### src/rtl/prog_ctr_if.sv
// rtl/prog_ctr_if.sv - prog_ctr control, target-LUT programming and status bundle
interface prog_ctr_if #(
    parameter int PC_W  = 10,
    parameter int LUT_W = 5
);
    logic             start;
    logic             halt_req;
    logic             branch_en;
    logic             jump_en;
    logic             alu_flag;
    logic [LUT_W-1:0] tgt_sel;
    logic             lut_wr_en;
    logic [LUT_W-1:0] lut_wr_addr;
    logic [PC_W-1:0]  lut_wr_data;
    logic [PC_W-1:0]  pc;
    logic             running;
    logic             done;
    logic             taken;
    logic             wrap_err;

    modport master (
        output start, halt_req, branch_en, jump_en, alu_flag, tgt_sel,
               lut_wr_en, lut_wr_addr, lut_wr_data,
        input  pc, running, done, taken, wrap_err
    );

    modport slave (
        input  start, halt_req, branch_en, jump_en, alu_flag, tgt_sel,
               lut_wr_en, lut_wr_addr, lut_wr_data,
        output pc, running, done, taken, wrap_err
    );
endinterface

### src/rtl/prog_ctr.sv
// rtl/prog_ctr.sv - program counter / next-PC sequencer with target LUT (option: PROG_CTR_REL_BRANCH_EN)
module prog_ctr #(
    parameter int PC_W     = 10,
    parameter int LUT_W    = 5,
    parameter int RESET_PC = 0
) (
    input  logic        clk,
    input  logic        reset_n,
    prog_ctr_if.slave   bus
);
    localparam int              LUT_N   = 1 << LUT_W;
    localparam logic [PC_W-1:0] PC_INIT = PC_W'(RESET_PC);

    typedef enum logic [1:0] {IDLE = 2'd0, RUN = 2'd1, DONE = 2'd2} state_t;

    state_t          state, state_nxt;
    logic [PC_W-1:0] pc_q, pc_nxt;
    logic            taken_q, taken_nxt;
    logic            wrap_q, wrap_nxt;
    logic [PC_W-1:0] lut [LUT_N];
    logic [PC_W-1:0] lut_rd;
    logic [PC_W-1:0] pc_inc;
    logic [PC_W-1:0] br_tgt;

    // Read from the registered array, so a same-cycle write is seen only next cycle.
    assign lut_rd = lut[bus.tgt_sel];
    assign pc_inc = pc_q + PC_W'(1);

`ifdef PROG_CTR_REL_BRANCH_EN
    assign br_tgt = pc_q + lut_rd;
`else
    assign br_tgt = lut_rd;
`endif

    always_ff @(posedge clk) begin
        if (!reset_n) begin
            state   <= IDLE;
            pc_q    <= PC_INIT;
            taken_q <= 1'b0;
            wrap_q  <= 1'b0;
        end else begin
            state   <= state_nxt;
            pc_q    <= pc_nxt;
            taken_q <= taken_nxt;
            wrap_q  <= wrap_nxt;
        end
    end

    always_ff @(posedge clk) begin
        if (!reset_n) begin
            for (int i = 0; i < LUT_N; i++) lut[i] <= '0;
        end else if (bus.lut_wr_en) begin
            lut[bus.lut_wr_addr] <= bus.lut_wr_data;
        end
    end

    always_comb begin
        state_nxt = state;
        case (state)
            IDLE, DONE: if (bus.start)    state_nxt = RUN;
            RUN:        if (bus.halt_req) state_nxt = DONE;
            default:                      state_nxt = IDLE;
        endcase
    end

    always_comb begin
        pc_nxt    = pc_q;
        taken_nxt = 1'b0;
        wrap_nxt  = wrap_q;
        case (state)
            IDLE, DONE: begin
                if (bus.start) begin
                    pc_nxt   = PC_INIT;
                    wrap_nxt = 1'b0;
                end
            end
            RUN: begin
                if (bus.halt_req) begin
                    pc_nxt = pc_q;
                end else if (bus.jump_en) begin
                    pc_nxt    = lut_rd;
                    taken_nxt = 1'b1;
                end else if (bus.branch_en && bus.alu_flag) begin
                    pc_nxt    = br_tgt;
                    taken_nxt = 1'b1;
                end else begin
                    pc_nxt = pc_inc;
                    if (&pc_q) wrap_nxt = 1'b1;
                end
            end
            default: begin
                pc_nxt = PC_INIT;
            end
        endcase
    end

    assign bus.pc       = pc_q;
    assign bus.running  = (state == RUN);
    assign bus.done     = (state == DONE);
    assign bus.taken    = taken_q;
    assign bus.wrap_err = wrap_q;
endmodule
### src/flat_wrapper.sv
// flat-port wrapper written by rule: the top's interface ports become plain ports
module prog_ctr_flat 
#(
    parameter int PC_W     = 10,
    parameter int LUT_W    = 5,
    parameter int RESET_PC = 0
)
  (clk, reset_n, bus_start, bus_halt_req, bus_branch_en, bus_jump_en, bus_alu_flag, bus_tgt_sel, bus_lut_wr_en, bus_lut_wr_addr, bus_lut_wr_data, bus_pc, bus_running, bus_done, bus_taken, bus_wrap_err);
  prog_ctr_if #(.PC_W(PC_W), .LUT_W(LUT_W)) bus_i ();
  input  logic clk;
  input  logic reset_n;
  input wire logic [$bits(bus_i.start)-1:0] bus_start;
  input wire logic [$bits(bus_i.halt_req)-1:0] bus_halt_req;
  input wire logic [$bits(bus_i.branch_en)-1:0] bus_branch_en;
  input wire logic [$bits(bus_i.jump_en)-1:0] bus_jump_en;
  input wire logic [$bits(bus_i.alu_flag)-1:0] bus_alu_flag;
  input wire logic [$bits(bus_i.tgt_sel)-1:0] bus_tgt_sel;
  input wire logic [$bits(bus_i.lut_wr_en)-1:0] bus_lut_wr_en;
  input wire logic [$bits(bus_i.lut_wr_addr)-1:0] bus_lut_wr_addr;
  input wire logic [$bits(bus_i.lut_wr_data)-1:0] bus_lut_wr_data;
  output wire logic [$bits(bus_i.pc)-1:0] bus_pc;
  output wire logic [$bits(bus_i.running)-1:0] bus_running;
  output wire logic [$bits(bus_i.done)-1:0] bus_done;
  output wire logic [$bits(bus_i.taken)-1:0] bus_taken;
  output wire logic [$bits(bus_i.wrap_err)-1:0] bus_wrap_err;
  assign bus_i.start = bus_start;
  assign bus_i.halt_req = bus_halt_req;
  assign bus_i.branch_en = bus_branch_en;
  assign bus_i.jump_en = bus_jump_en;
  assign bus_i.alu_flag = bus_alu_flag;
  assign bus_i.tgt_sel = bus_tgt_sel;
  assign bus_i.lut_wr_en = bus_lut_wr_en;
  assign bus_i.lut_wr_addr = bus_lut_wr_addr;
  assign bus_i.lut_wr_data = bus_lut_wr_data;
  assign bus_pc = bus_i.pc;
  assign bus_running = bus_i.running;
  assign bus_done = bus_i.done;
  assign bus_taken = bus_i.taken;
  assign bus_wrap_err = bus_i.wrap_err;
  prog_ctr #(.PC_W(PC_W), .LUT_W(LUT_W), .RESET_PC(RESET_PC)) u_core (.clk(clk), .reset_n(reset_n), .bus(bus_i));
endmodule
### config.mk
export PLATFORM = asap7
export DESIGN_NAME = prog_ctr_flat
export DESIGN_NICKNAME = d
export VERILOG_FILES = /design/src/rtl/prog_ctr_if.sv /design/src/rtl/prog_ctr.sv /design/src/flat_wrapper.sv
export SDC_FILE = /design/constraint.sdc
export NUM_CORES = 1
export LEC_CHECK = 0
export BUFFER_PORTS_ARGS = -buffer_cell BUFx3_ASAP7_75t_R
export CORE_ASPECT_RATIO = 0.8
export CORE_UTILIZATION = 45
export CORNER = WC
export DETAILED_ROUTE_END_ITERATION = 10
export SLEW_MARGIN = 20
export SYNTH_ARGS = -nofsm -noshare
export SYNTH_HDL_FRONTEND = slang
export SYNTH_SLANG_ARGS = --single-unit
### constraint.sdc
# times in ps, capacitances in fF
create_clock -name clk -period 524 [get_ports clk]
set_clock_uncertainty 10 [all_clocks]
set_input_delay 104.8 -clock clk [delete_from_list [all_inputs] [get_ports clk]]
set_output_delay 104.8 -clock clk [all_outputs]
set_load 5 [all_outputs]
==> results of run 1 <==
kinds of logic after synthesis:
kind of cell | synth area share, %
AO/OA/AOI/OAI | 22.4
flip-flops | 40.3
buffers and inverters | 11.8
XOR/XNOR | 0.271
AND/OR/NAND/NOR | 25.2
area by class of cell:
| class | count | share of cell area (%) |
|---|---|---|
| inverter | 350 | 6.09 |
| sequential | 334 | 38.6 |
| clock buffer | 30 | 3.06 |
| tap | 191 | 2.21 |
| multi-input combinational | 1243 | 45.9 |
| timing repair buffer | 109 | 4.11 |
| clock inverter | 2 | 0.0867 |
layout by cell type (no fill, tap or decap), types with 11 or more instances in the layout:
| cell type | instances |
|---|---|
| OA211x2 | 143 |
| INVx1 | 348 |
| AND2x2 | 59 |
| NOR2x1 | 17 |
| OR2x2 | 21 |
| AO21x1 | 356 |
| OR3x1 | 71 |
| BUFx2 | 36 |
| BUFx6f | 18 |
| BUFx16f | 16 |
| DFFHQNx1 | 334 |
| NAND2x1 | 158 |
| BUFx3 | 54 |
| AND3x1 | 350 |
| OA21x2 | 11 |
sequential cells by signal, summed over array words and instances, names as in the netlist:
register	cells
u_core.lut	320
u_core.bus.pc	10
u_core.state	2
u_core.bus.taken	1
u_core.bus.wrap_err	1
per-stage QoR:
step | worst slack [ps] | setup TNS [ps]
5_1_grt | 38.7 | 0
3_3_place_gp | -5.99 | -11.1
3_5_place_dp | -9.90 | -23.4
2_1_floorplan | 44.6 | 0
4_1_cts | 51.5 | 0
6_report | 56.0 | 0
critical path, delay by kind of cell, from the launching register on:
| kind | cells | cell delay (ps) |
|---|---|---|
| buf+inv | 2 | 76 |
| simple gates | 1 | 41 |
| flops | 1 | 105 |
cell usage after synthesis (all sizes together) (2+ instances only):
master  count  area share, %
XNOR2       3           0.21
AND3      350             13
NOR2       17           0.62
OAI21       3           0.14
DFFHQN    334             40
AO32        3           0.14
NAND2     158            5.7
OR2        21           0.76
OA21       11           0.46
OR3        71            2.6
AO21      356             13
INV       350            6.3
AO221       4           0.24
AND4        4           0.17
OR4        10           0.42
AND2       59            2.1
AOI21       4           0.19
OR5         2          0.096
AOI221      4           0.34
OA211     143            6.9
AO22        7           0.38
AO33        7           0.42
BUF       163            5.5
routing by layer:
| layer | part of all wire [%] | routed length, um |
|---|---|---|
| M3 | 44 | 2910 |
| M6 | 0 | 0 |
| M7 | 0 | 0 |
| M4 | 12 | 784 |
| M5 | 1.5 | 99 |
| M2 | 43 | 2820 |
power by group through the flow:
stage / logic [uW] / clock network (uW) / registers (uW)
after global routing: 137 / 473 / 609
after detailed placement: 130 / 0 / 630
after floorplan: 106 / 0 / 628
after global placement: 130 / 0 / 630
after CTS: 131 / 454 / 610
final: 132 / 453 / 609
worst min-delay path by stage:
stage | start | to | slack (ps) | cells after the start
global route | bus_start | u_core.state[0] | 15 | 3
global placement | u_core.bus.pc[0] | u_core.bus.pc[0] | 98 | 2
finish | bus_start | u_core.state[0] | 21 | 3
detailed placement | u_core.bus.pc[0] | u_core.bus.pc[0] | 100 | 2
floorplan | u_core.bus.pc[0] | u_core.bus.pc[0] | 82 | 1
CTS | bus_start | u_core.state[0] | 18 | 3
==> results_dict.tcl, run 1 <==
set metrics [dict create \
    gr-usage-m3_pct 22.6 \
    worstPathCellList "INVx1, AND2x2, BUFx3" \
    fin_area_um2 252 \
    synth-seq-cells 334 \
    max_cap_viol_count 0 \
    grt_pass1_wl_mm 9.54 \
    whs_ps 20.8 \
    clkSlewWorstSetupHoldPaths_ps 23 \
    cts_hold_buf 0 \
    power_frac_seq_pct 51.0 \
    clockBufferDepth 3 \
    gp_congestion 0.632 \
    post-route-util_pct 47.6 \
    setup.worst_path.start_class "flop" \
    dpl.hpwl_mm 4.29 \
    overflow 0 \
    async_flop_share_pct 0 \
    syn-instance-count 2090 \
    internal-power_uw 898 \
    ir_drop_mv 2.14 \
    numClockSinks 334 \
    reg2regPathDepth 6 \
    drt-initial-drc-count 595 \
    nFillCells 2803 \
    die_x_um 27.9 \
    fp.dieArea_um2 635 \
    ys_warn_count 1 \
    endpoint "bus_running" \
    hold_violations 0 \
    place_area_um2 244 \
    use_m4_pct 2.92 \
    grt_setup_unrepaired "false" \
    viasPerCell 8.26 \
    grt_busiest_layer "M2" \
    synth_area_um2 242 \
    cts_inserted_buffers 19 \
    fin_crit_ps 468 \
    seqCellArea_um2 97.4 \
    io_buffer_count 41 \
    drv_slew 25 \
    critPathKind "reg2out" \
    drc 0 \
    rrSetupSlack_ps 61 \
    die_h_um 22.7 \
    clkPwrFrac_pct 37.9 \
    max_stage_delay_ps 105 \
    finalPower_uw 1190 \
    use_m2_pct 33.0 \
    crit_start "u_core.state[0]" \
    firstDrtPassIters 4 \
    syn_nets 2118 \
    power_density_nw_per_um2 4730 \
    dp.cells 2227 \
    fin_crit_sh_pct 89.3 \
    leakage_uw 3.21 \
    synth_flop_cell "DFFHQNx1" \
    cp-end-kind "primary output" \
    diodes 0 \
    hp-class "in2reg" \
    core-area_um2 531 \
    reg2reg_from "u_core.bus.pc[4]" \
    fmax_mhz 2140 \
    synthDistinctLibCells 35 \
    avgRoutedWirePerCell_um 2.93 \
    rows 76 \
    clkLatencyLatePin_ps 132 \
    cp_slowest_cell "DFFHQNx1" \
    p_switching_uw 293 \
    syn2layout_area_growth_pct 4.38 \
    cts_setup_buffers 0 \
    instances_no_fill 2259 \
    combPwrFrac_pct 11.0 \
    slew_headroom_pct -2.92 \
    grt_pass1_vias 15700 \
    r2r_end "u_core.bus.pc[9]" \
    cts.repair.resized 0 \
    vias 18700 \
    multi_input_area_um2 116 \
    setup_violations 0 \
    ios 42 \
    cp_max_fo 6 \
    tightest_slew_ps 329 \
    switching_share_pct 24.6 \
    avgSynthCellArea_um2 0.116 \
    status "complete, but fails checks" \
    synth-seq-area-share_pct 40.3 \
    grt_max_degree 107 \
    cp.required_ps 409 \
    ant_nets 0 \
    start_util_pct 45.6 \
    layout-drive-gt1-share_pct 18.9 \
    cts_tree "built" \
    critical_path_arrival_ps 353 \
    htree_num_levels 1 \
    grt_util_all_layers_pct 12.2 \
    drt_wl_total_mm 6.62 \
    clockRootBuffer "BUFx8" \
    fin_nets 2085 \
    violations "max-slew violations" \
]
Power figures use the tool's default switching activity.
==> run 2: changes to the inputs <==
--- a/config.mk
+++ b/config.mk
@@ -5,11 +5,13 @@
 export SDC_FILE = /design/constraint.sdc
 export NUM_CORES = 1
 export LEC_CHECK = 0
+export ABC_AREA = 1
 export BUFFER_PORTS_ARGS = -buffer_cell BUFx3_ASAP7_75t_R
 export CORE_ASPECT_RATIO = 0.8
 export CORE_UTILIZATION = 45
 export CORNER = WC
 export DETAILED_ROUTE_END_ITERATION = 10
+export PLACE_DENSITY_LB_ADDON = 0.05
 export SLEW_MARGIN = 20
 export SYNTH_ARGS = -nofsm -noshare
 export SYNTH_HDL_FRONTEND = slang
==> run 2 against run 1 <==
  * The flow now finishes without violations
  * Core utilization shrank 4.4 points
  * Register-to-register slack better by 57 ps
  * Sequential cell count did not move
  * Combinational power increased by 12%
  * Cell count decreased by 9.5%
  * Worst hold slack worse by 7.0 ps
==> results_dict.tcl, run 2 <==
set metrics [dict create \
    drt_wl_total_mm 6.72 \
    async_flop_share_pct 0 \
    cp_max_fo 4 \
    grt_pass1_vias 14800 \
    diodes 0 \
    whs_ps 13.8 \
    htree_num_levels 1 \
    largest-register "u_core.lut" \
    ir_drop_mv 2.66 \
    viasPerCell 8.67 \
    cp.required_ps 409 \
    grt_setup_unrepaired "false" \
    tns_ps 0 \
    layout-drive-gt1-share_pct 14.6 \
    fin_crit_ps 454 \
    synth_area_um2 260 \
    max_cap_viol_count 0 \
    synth_area_leaders "DFFHQNx1 (37%), AO32x1 (14%), BUFx2 (12%)" \
    ios 42 \
    io_buffer_count 41 \
    drc 0 \
    avgRoutedWirePerCell_um 3.29 \
    status "finished clean" \
    final_common_cell "INVx1" \
    clockRootBuffer "BUFx8" \
    synthTopCellsByCount "BUFx2 (436), INVx1 (344), DFFHQNx1 (334), AO32x1 (320), AOI21x1 (162)" \
    critPathKind "reg2out" \
    firstDrtPassIters 4 \
    final_cell_mix "INVx1 (343), DFFHQNx1 (334), AO32x1 (320), AOI21x1 (162), OAI21x1 (130)" \
    synth_most_common_cell "BUFx2" \
    synth_top_cell_by_area "DFFHQNx1" \
    dp.cells 2008 \
    synth-seq-area-share_pct 37.4 \
    setup_violations 0 \
    cts_tree "built" \
    hp-class "in2reg" \
    grt_max_degree 57 \
    synthDistinctLibCells 30 \
    avgSynthCellArea_um2 0.119 \
    grt_pass1_wl_mm 9.57 \
    synth_flop_cell "DFFHQNx1" \
    syn-instance-count 2180 \
    numClockSinks 334 \
    fin_nets 1862 \
    power_density_nw_per_um2 4920 \
    leakage_uw 2.76 \
    clkLatencyLatePin_ps 132 \
    fmax_mhz 2200 \
    drt-initial-drc-count 399 \
    syn2layout_area_growth_pct -4.96 \
    cp-end-kind "primary output" \
    overflow 0 \
    die_x_um 28.9 \
    die_h_um 23.5 \
    drv_slew 0 \
    grt_util_all_layers_pct 11.5 \
    rows 79 \
    ys_warn_count 1 \
    finalPower_uw 1220 \
    gp_congestion 0.578 \
    slew_headroom_pct 31.6 \
    instances_no_fill 2045 \
    cts_inserted_buffers 20 \
    hold_violations 0 \
    tightest_slew_ps 219 \
    post-route-util_pct 43.2 \
    syn_nets 2208 \
    start_util_pct 45.5 \
    clockBufferDepth 3 \
    vias 17700 \
    clkSlewWorstSetupHoldPaths_ps 23 \
    critical_path_arrival_ps 339 \
    fp.dieArea_um2 679 \
    largest_reg_flops 320 \
    core-area_um2 572 \
    fin_crit_sh_pct 86.6 \
    synth-seq-cells 334 \
    setup.worst_path.start_class "flop" \
    ant_nets 0 \
    dpl.hpwl_mm 4.20 \
    yosysTopAreaCellShare_pct 37.4 \
]
==> run 2: cell types whose count changed after synthesis, sizes merged, moves of 68 or more <==
cell and change:
OR3 -68, AO32 +317, AOI21 +158, OA211 -143
AND3 -333, AO21 -293, BUF +337, OAI21 +127
==> run 2: final timing paths <==
path / startpoint / end / slack, ps / cells past startpoint
worst max-delay path: u_core.state[0] / bus_done / 70 / 3
worst max register to register: u_core.state[0] / u_core.bus.wrap_err / 118 / 6
worst min register to register: u_core.bus.wrap_err / u_core.bus.wrap_err / 78 / 1
worst min-delay path: bus_start / u_core.bus.wrap_err / 14 / 3
==> run 2: critical path, cell delays in order (launching register included) <==
cell      delay, ps
DFFHQNx1         98
INVx1            47
NOR2x1           24
BUFx3            39
==> run 2: metal layers <==
| metal | vias up | wire, um | track usage [%] |
|---|---|---|---|
| M7 | - | 0 | 0 |
| M6 | 0 | 0 | 0 |
| M5 | 0 | 88 | 1.14 |
| M4 | 55 | 621 | 2.81 |
| M3 | 940 | 2970 | 20.9 |
| M2 | 10300 | 3040 | 31.7 |
| M1 | 6437 | - | - |
==> run 2: through the flow <==
stage	instance area (um2)	setup WS, ps
floorplan	260	128
global placement	239	25.8
detailed placement	239	19.9
CTS	247	65.6
global route	247	50.3
finish	247	70.4
==> run 2: power by group <==
part           leakage, uW  internal, uW  switching, uW
sequential           0.840           603           2.47
combinational         1.75          45.0            101
clock                0.173           248            214
total                 2.76           896            318
==> run 2: logic make-up (layout without fill, tap and decap cells) <==
group	count (synthesis)	in the layout	share of synthesized area, %
buffers and inverters	851	518	21.0
AO/OA/AOI/OAI	745	745	32.7
flip-flops	334	334	37.4
AND/OR/NAND/NOR	245	245	8.59
XOR/XNOR	5	5	0.308
==> run 2: repair_timing <==
action,in CTS,in global routing
gates resized for setup,0,0
endpoints found under the hold margin,2,0
setup buffers,0,0
hold buffers,2,0
==> run 2: layout make-up <==
type | count | area, um2
multi-input combinational | 995 | 108
tap | 198 | 5.77
sequential | 334 | 97.4
inverter | 351 | 15.6
clock inverter | 4 | 0.321
timing repair buffer | 132 | 12.1
clock buffer | 31 | 7.92
fill | 3041 | 325
==> run 3: changes to the inputs <==
--- a/config.mk
+++ b/config.mk
@@ -5,11 +5,11 @@
 export SDC_FILE = /design/constraint.sdc
 export NUM_CORES = 1
 export LEC_CHECK = 0
-export ABC_AREA = 1
 export BUFFER_PORTS_ARGS = -buffer_cell BUFx3_ASAP7_75t_R
 export CORE_ASPECT_RATIO = 0.8
 export CORE_UTILIZATION = 45
 export CORNER = WC
+export CTS_BUF_LIST = BUFx8_ASAP7_75t_R
 export DETAILED_ROUTE_END_ITERATION = 10
 export PLACE_DENSITY_LB_ADDON = 0.05
 export SLEW_MARGIN = 20
==> constraint.sdc (replaced) <==
# times in ps, capacitances in fF
create_clock -name clk -period 524 [get_ports clk]
set_clock_uncertainty 10 [all_clocks]
set_input_delay 104.8 -clock clk [delete_from_list [all_inputs] [get_ports clk]]
set_output_delay 104.8 -clock clk [all_outputs]
set_load 0.5 [all_outputs]
==> run 3 against run 2 <==
  * Critical path type is now reg2reg
  * Cell count grew 13%
  * Critical path depth grew 3
  * First-iteration DRC count grew 34%
  * Wire length grew 2.2%
  * Sequential cell count is the same
  * Core utilization grew 4.9 points
  * Sequential share of layout area shrank 1.2 points
  * Sequential power grew 0.7%
  * Via count grew 6.5%
  * Non-clock buffer count shrank 16
==> results_dict.tcl, run 3 (same netlist as run 1, synthesis figures left out) <==
set metrics [dict create \
    fin_crit_sh_pct 87.1 \
    viasPerCell 8.20 \
    dpl.hpwl_mm 4.42 \
    final_common_cell "INVx1" \
    largest-register "u_core.lut" \
    max_cap_viol_count 0 \
    leakage_uw 3.24 \
    power_frac_seq_pct 50.2 \
    r2r_end "u_core.bus.pc[9]" \
    finalPower_uw 1220 \
    numClockSinks 334 \
    cts_setup_buffers 0 \
    core-area_um2 531 \
    cts_inserted_buffers 42 \
    grt_max_degree 70 \
    rrSetupSlack_ps 68 \
    status "finished clean" \
    drc 0 \
    fmax_mhz 2190 \
    cp-end-kind "flop" \
    drt-initial-drc-count 536 \
    tightest_slew_ps 208 \
    cts_tree "built" \
    switching_share_pct 24.4 \
    layout-drive-gt1-share_pct 19.8 \
    syn2layout_area_growth_pct 5.54 \
    clkSlewWorstSetupHoldPaths_ps 23 \
    grt_pass1_vias 15900 \
    grt_pass1_wl_mm 9.83 \
    final_cell_mix "INVx1 (364), AO21x1 (356), AND3x1 (350), DFFHQNx1 (334), NAND2x1 (158)" \
    io_buffer_count 41 \
    drt_wl_total_mm 6.87 \
    grt_util_all_layers_pct 12.8 \
    grt_setup_unrepaired "false" \
    ir_drop_mv 1.83 \
    drv_slew 0 \
    p_switching_uw 297 \
    cts.repair.resized 0 \
    critPathKind "reg2reg" \
    reg2reg_from "u_core.bus.pc[3]" \
    internal-power_uw 915 \
    largest_reg_flops 320 \
    setup.worst_path.start_class "flop" \
    fp.dieArea_um2 635 \
    place_area_um2 246 \
    htree_num_levels 2 \
    cp_max_fo 3 \
    reg2regPathDepth 6 \
    hp-class "in2reg" \
    overflow 0 \
    gp_congestion 0.615 \
    cp.required_ps 617 \
    rows 76 \
    holdPathStages 3 \
    hp-start "bus_start" \
    clkPwrFrac_pct 39.0 \
    fin_crit_ps 456 \
    clockRootBuffer "BUFx8" \
    die_h_um 22.7 \
    hold_violations 0 \
    cts_hold_buf 0 \
    power_density_nw_per_um2 4760 \
    clockBufferDepth 3 \
    die_x_um 27.9 \
    diodes 0 \
    min_to "u_core.state[0]" \
    fin_nets 2115 \
    slew_headroom_pct 35.0 \
    start_util_pct 45.6 \
    firstDrtPassIters 4 \
    clkLatencyLatePin_ps 123 \
    avgRoutedWirePerCell_um 2.98 \
    setup_violations 0 \
    critical_path_arrival_ps 549 \
    fin_area_um2 255 \
    vias 18900 \
    ios 42 \
    ant_nets 0 \
    combPwrFrac_pct 10.8 \
]
run 3: cell count changes in the layout (fill, tap and decap cells not counted), moves of 127 or more:
cell     previous run  this run
AO32x1            320         3
AO21x1             63       356
AOI21x1           162         4
OA211x2             0       143
OAI21x1           130         3
AND3x1             13       350
run 3: final cells by class:
class | instances | area (um2)
Tap cell | 191 | 5.57
Sequential cell | 334 | 97.4
Timing Repair Buffer | 116 | 11.5
Inverter | 350 | 15.4
Multi-Input combinational cell | 1243 | 116
Clock inverter | 19 | 0.889
Fill cell | 2858 | 276
Clock buffer | 50 | 8.75
run 3: metal layers:
metal,vias up,routed length [um],global-route usage [%]
M5,2,115,1.85
M6,0,3,0
M3,1306,3020,23.4
M7,-,0,0
M2,10500,2920,33.8
M4,118,806,3.82
M1,6975,-,-
run 3: how the worst max path moves through the flow:
stage | startpoint | end | slack [ps] | cells after the start
detailed placement | bus_tgt_sel[0] | u_core.bus.pc[3] | -11 | 7
finish | u_core.bus.pc[3] | u_core.bus.pc[9] | 68 | 6
global placement | bus_tgt_sel[0] | u_core.bus.pc[3] | -13 | 7
CTS | u_core.state[0] | bus_running | 70 | 3
global route | u_core.state[0] | bus_running | 56 | 3
floorplan | bus_tgt_sel[0] | u_core.bus.pc[3] | 45 | 8
run 3: power groups by stage:
stage	clock network [uW]	logic [uW]	registers, uW
6_report	474	131	610
5_1_grt	499	137	610
4_1_cts	476	131	610
3_5_place_dp	0	130	630
3_3_place_gp	0	129	630
2_1_floorplan	0	103	628
run 3: worst max-delay path: stages, from the launching register on:
cell	delay, ps
DFFHQNx1	102
OR5x1	92
OR5x1	92
NAND2x1	24
AO21x1	34
AND4x1	45
AO32x1	36
run 3: through the flow:
step	worst slack [ps]	hold WS [ps]	utilization, %	std cells	setup TNS (ps)
finish	67.8	30.3	48.1	2303	0
detailed placement	-11.0	97.2	46.3	2234	-27.7
global placement	-12.5	97.6	46.1	2232	-15.4
CTS	70.5	24.9	48.1	2303	0
floorplan	44.6	82.3	-	2090	0
global route	56.1	21.2	48.1	2303	0
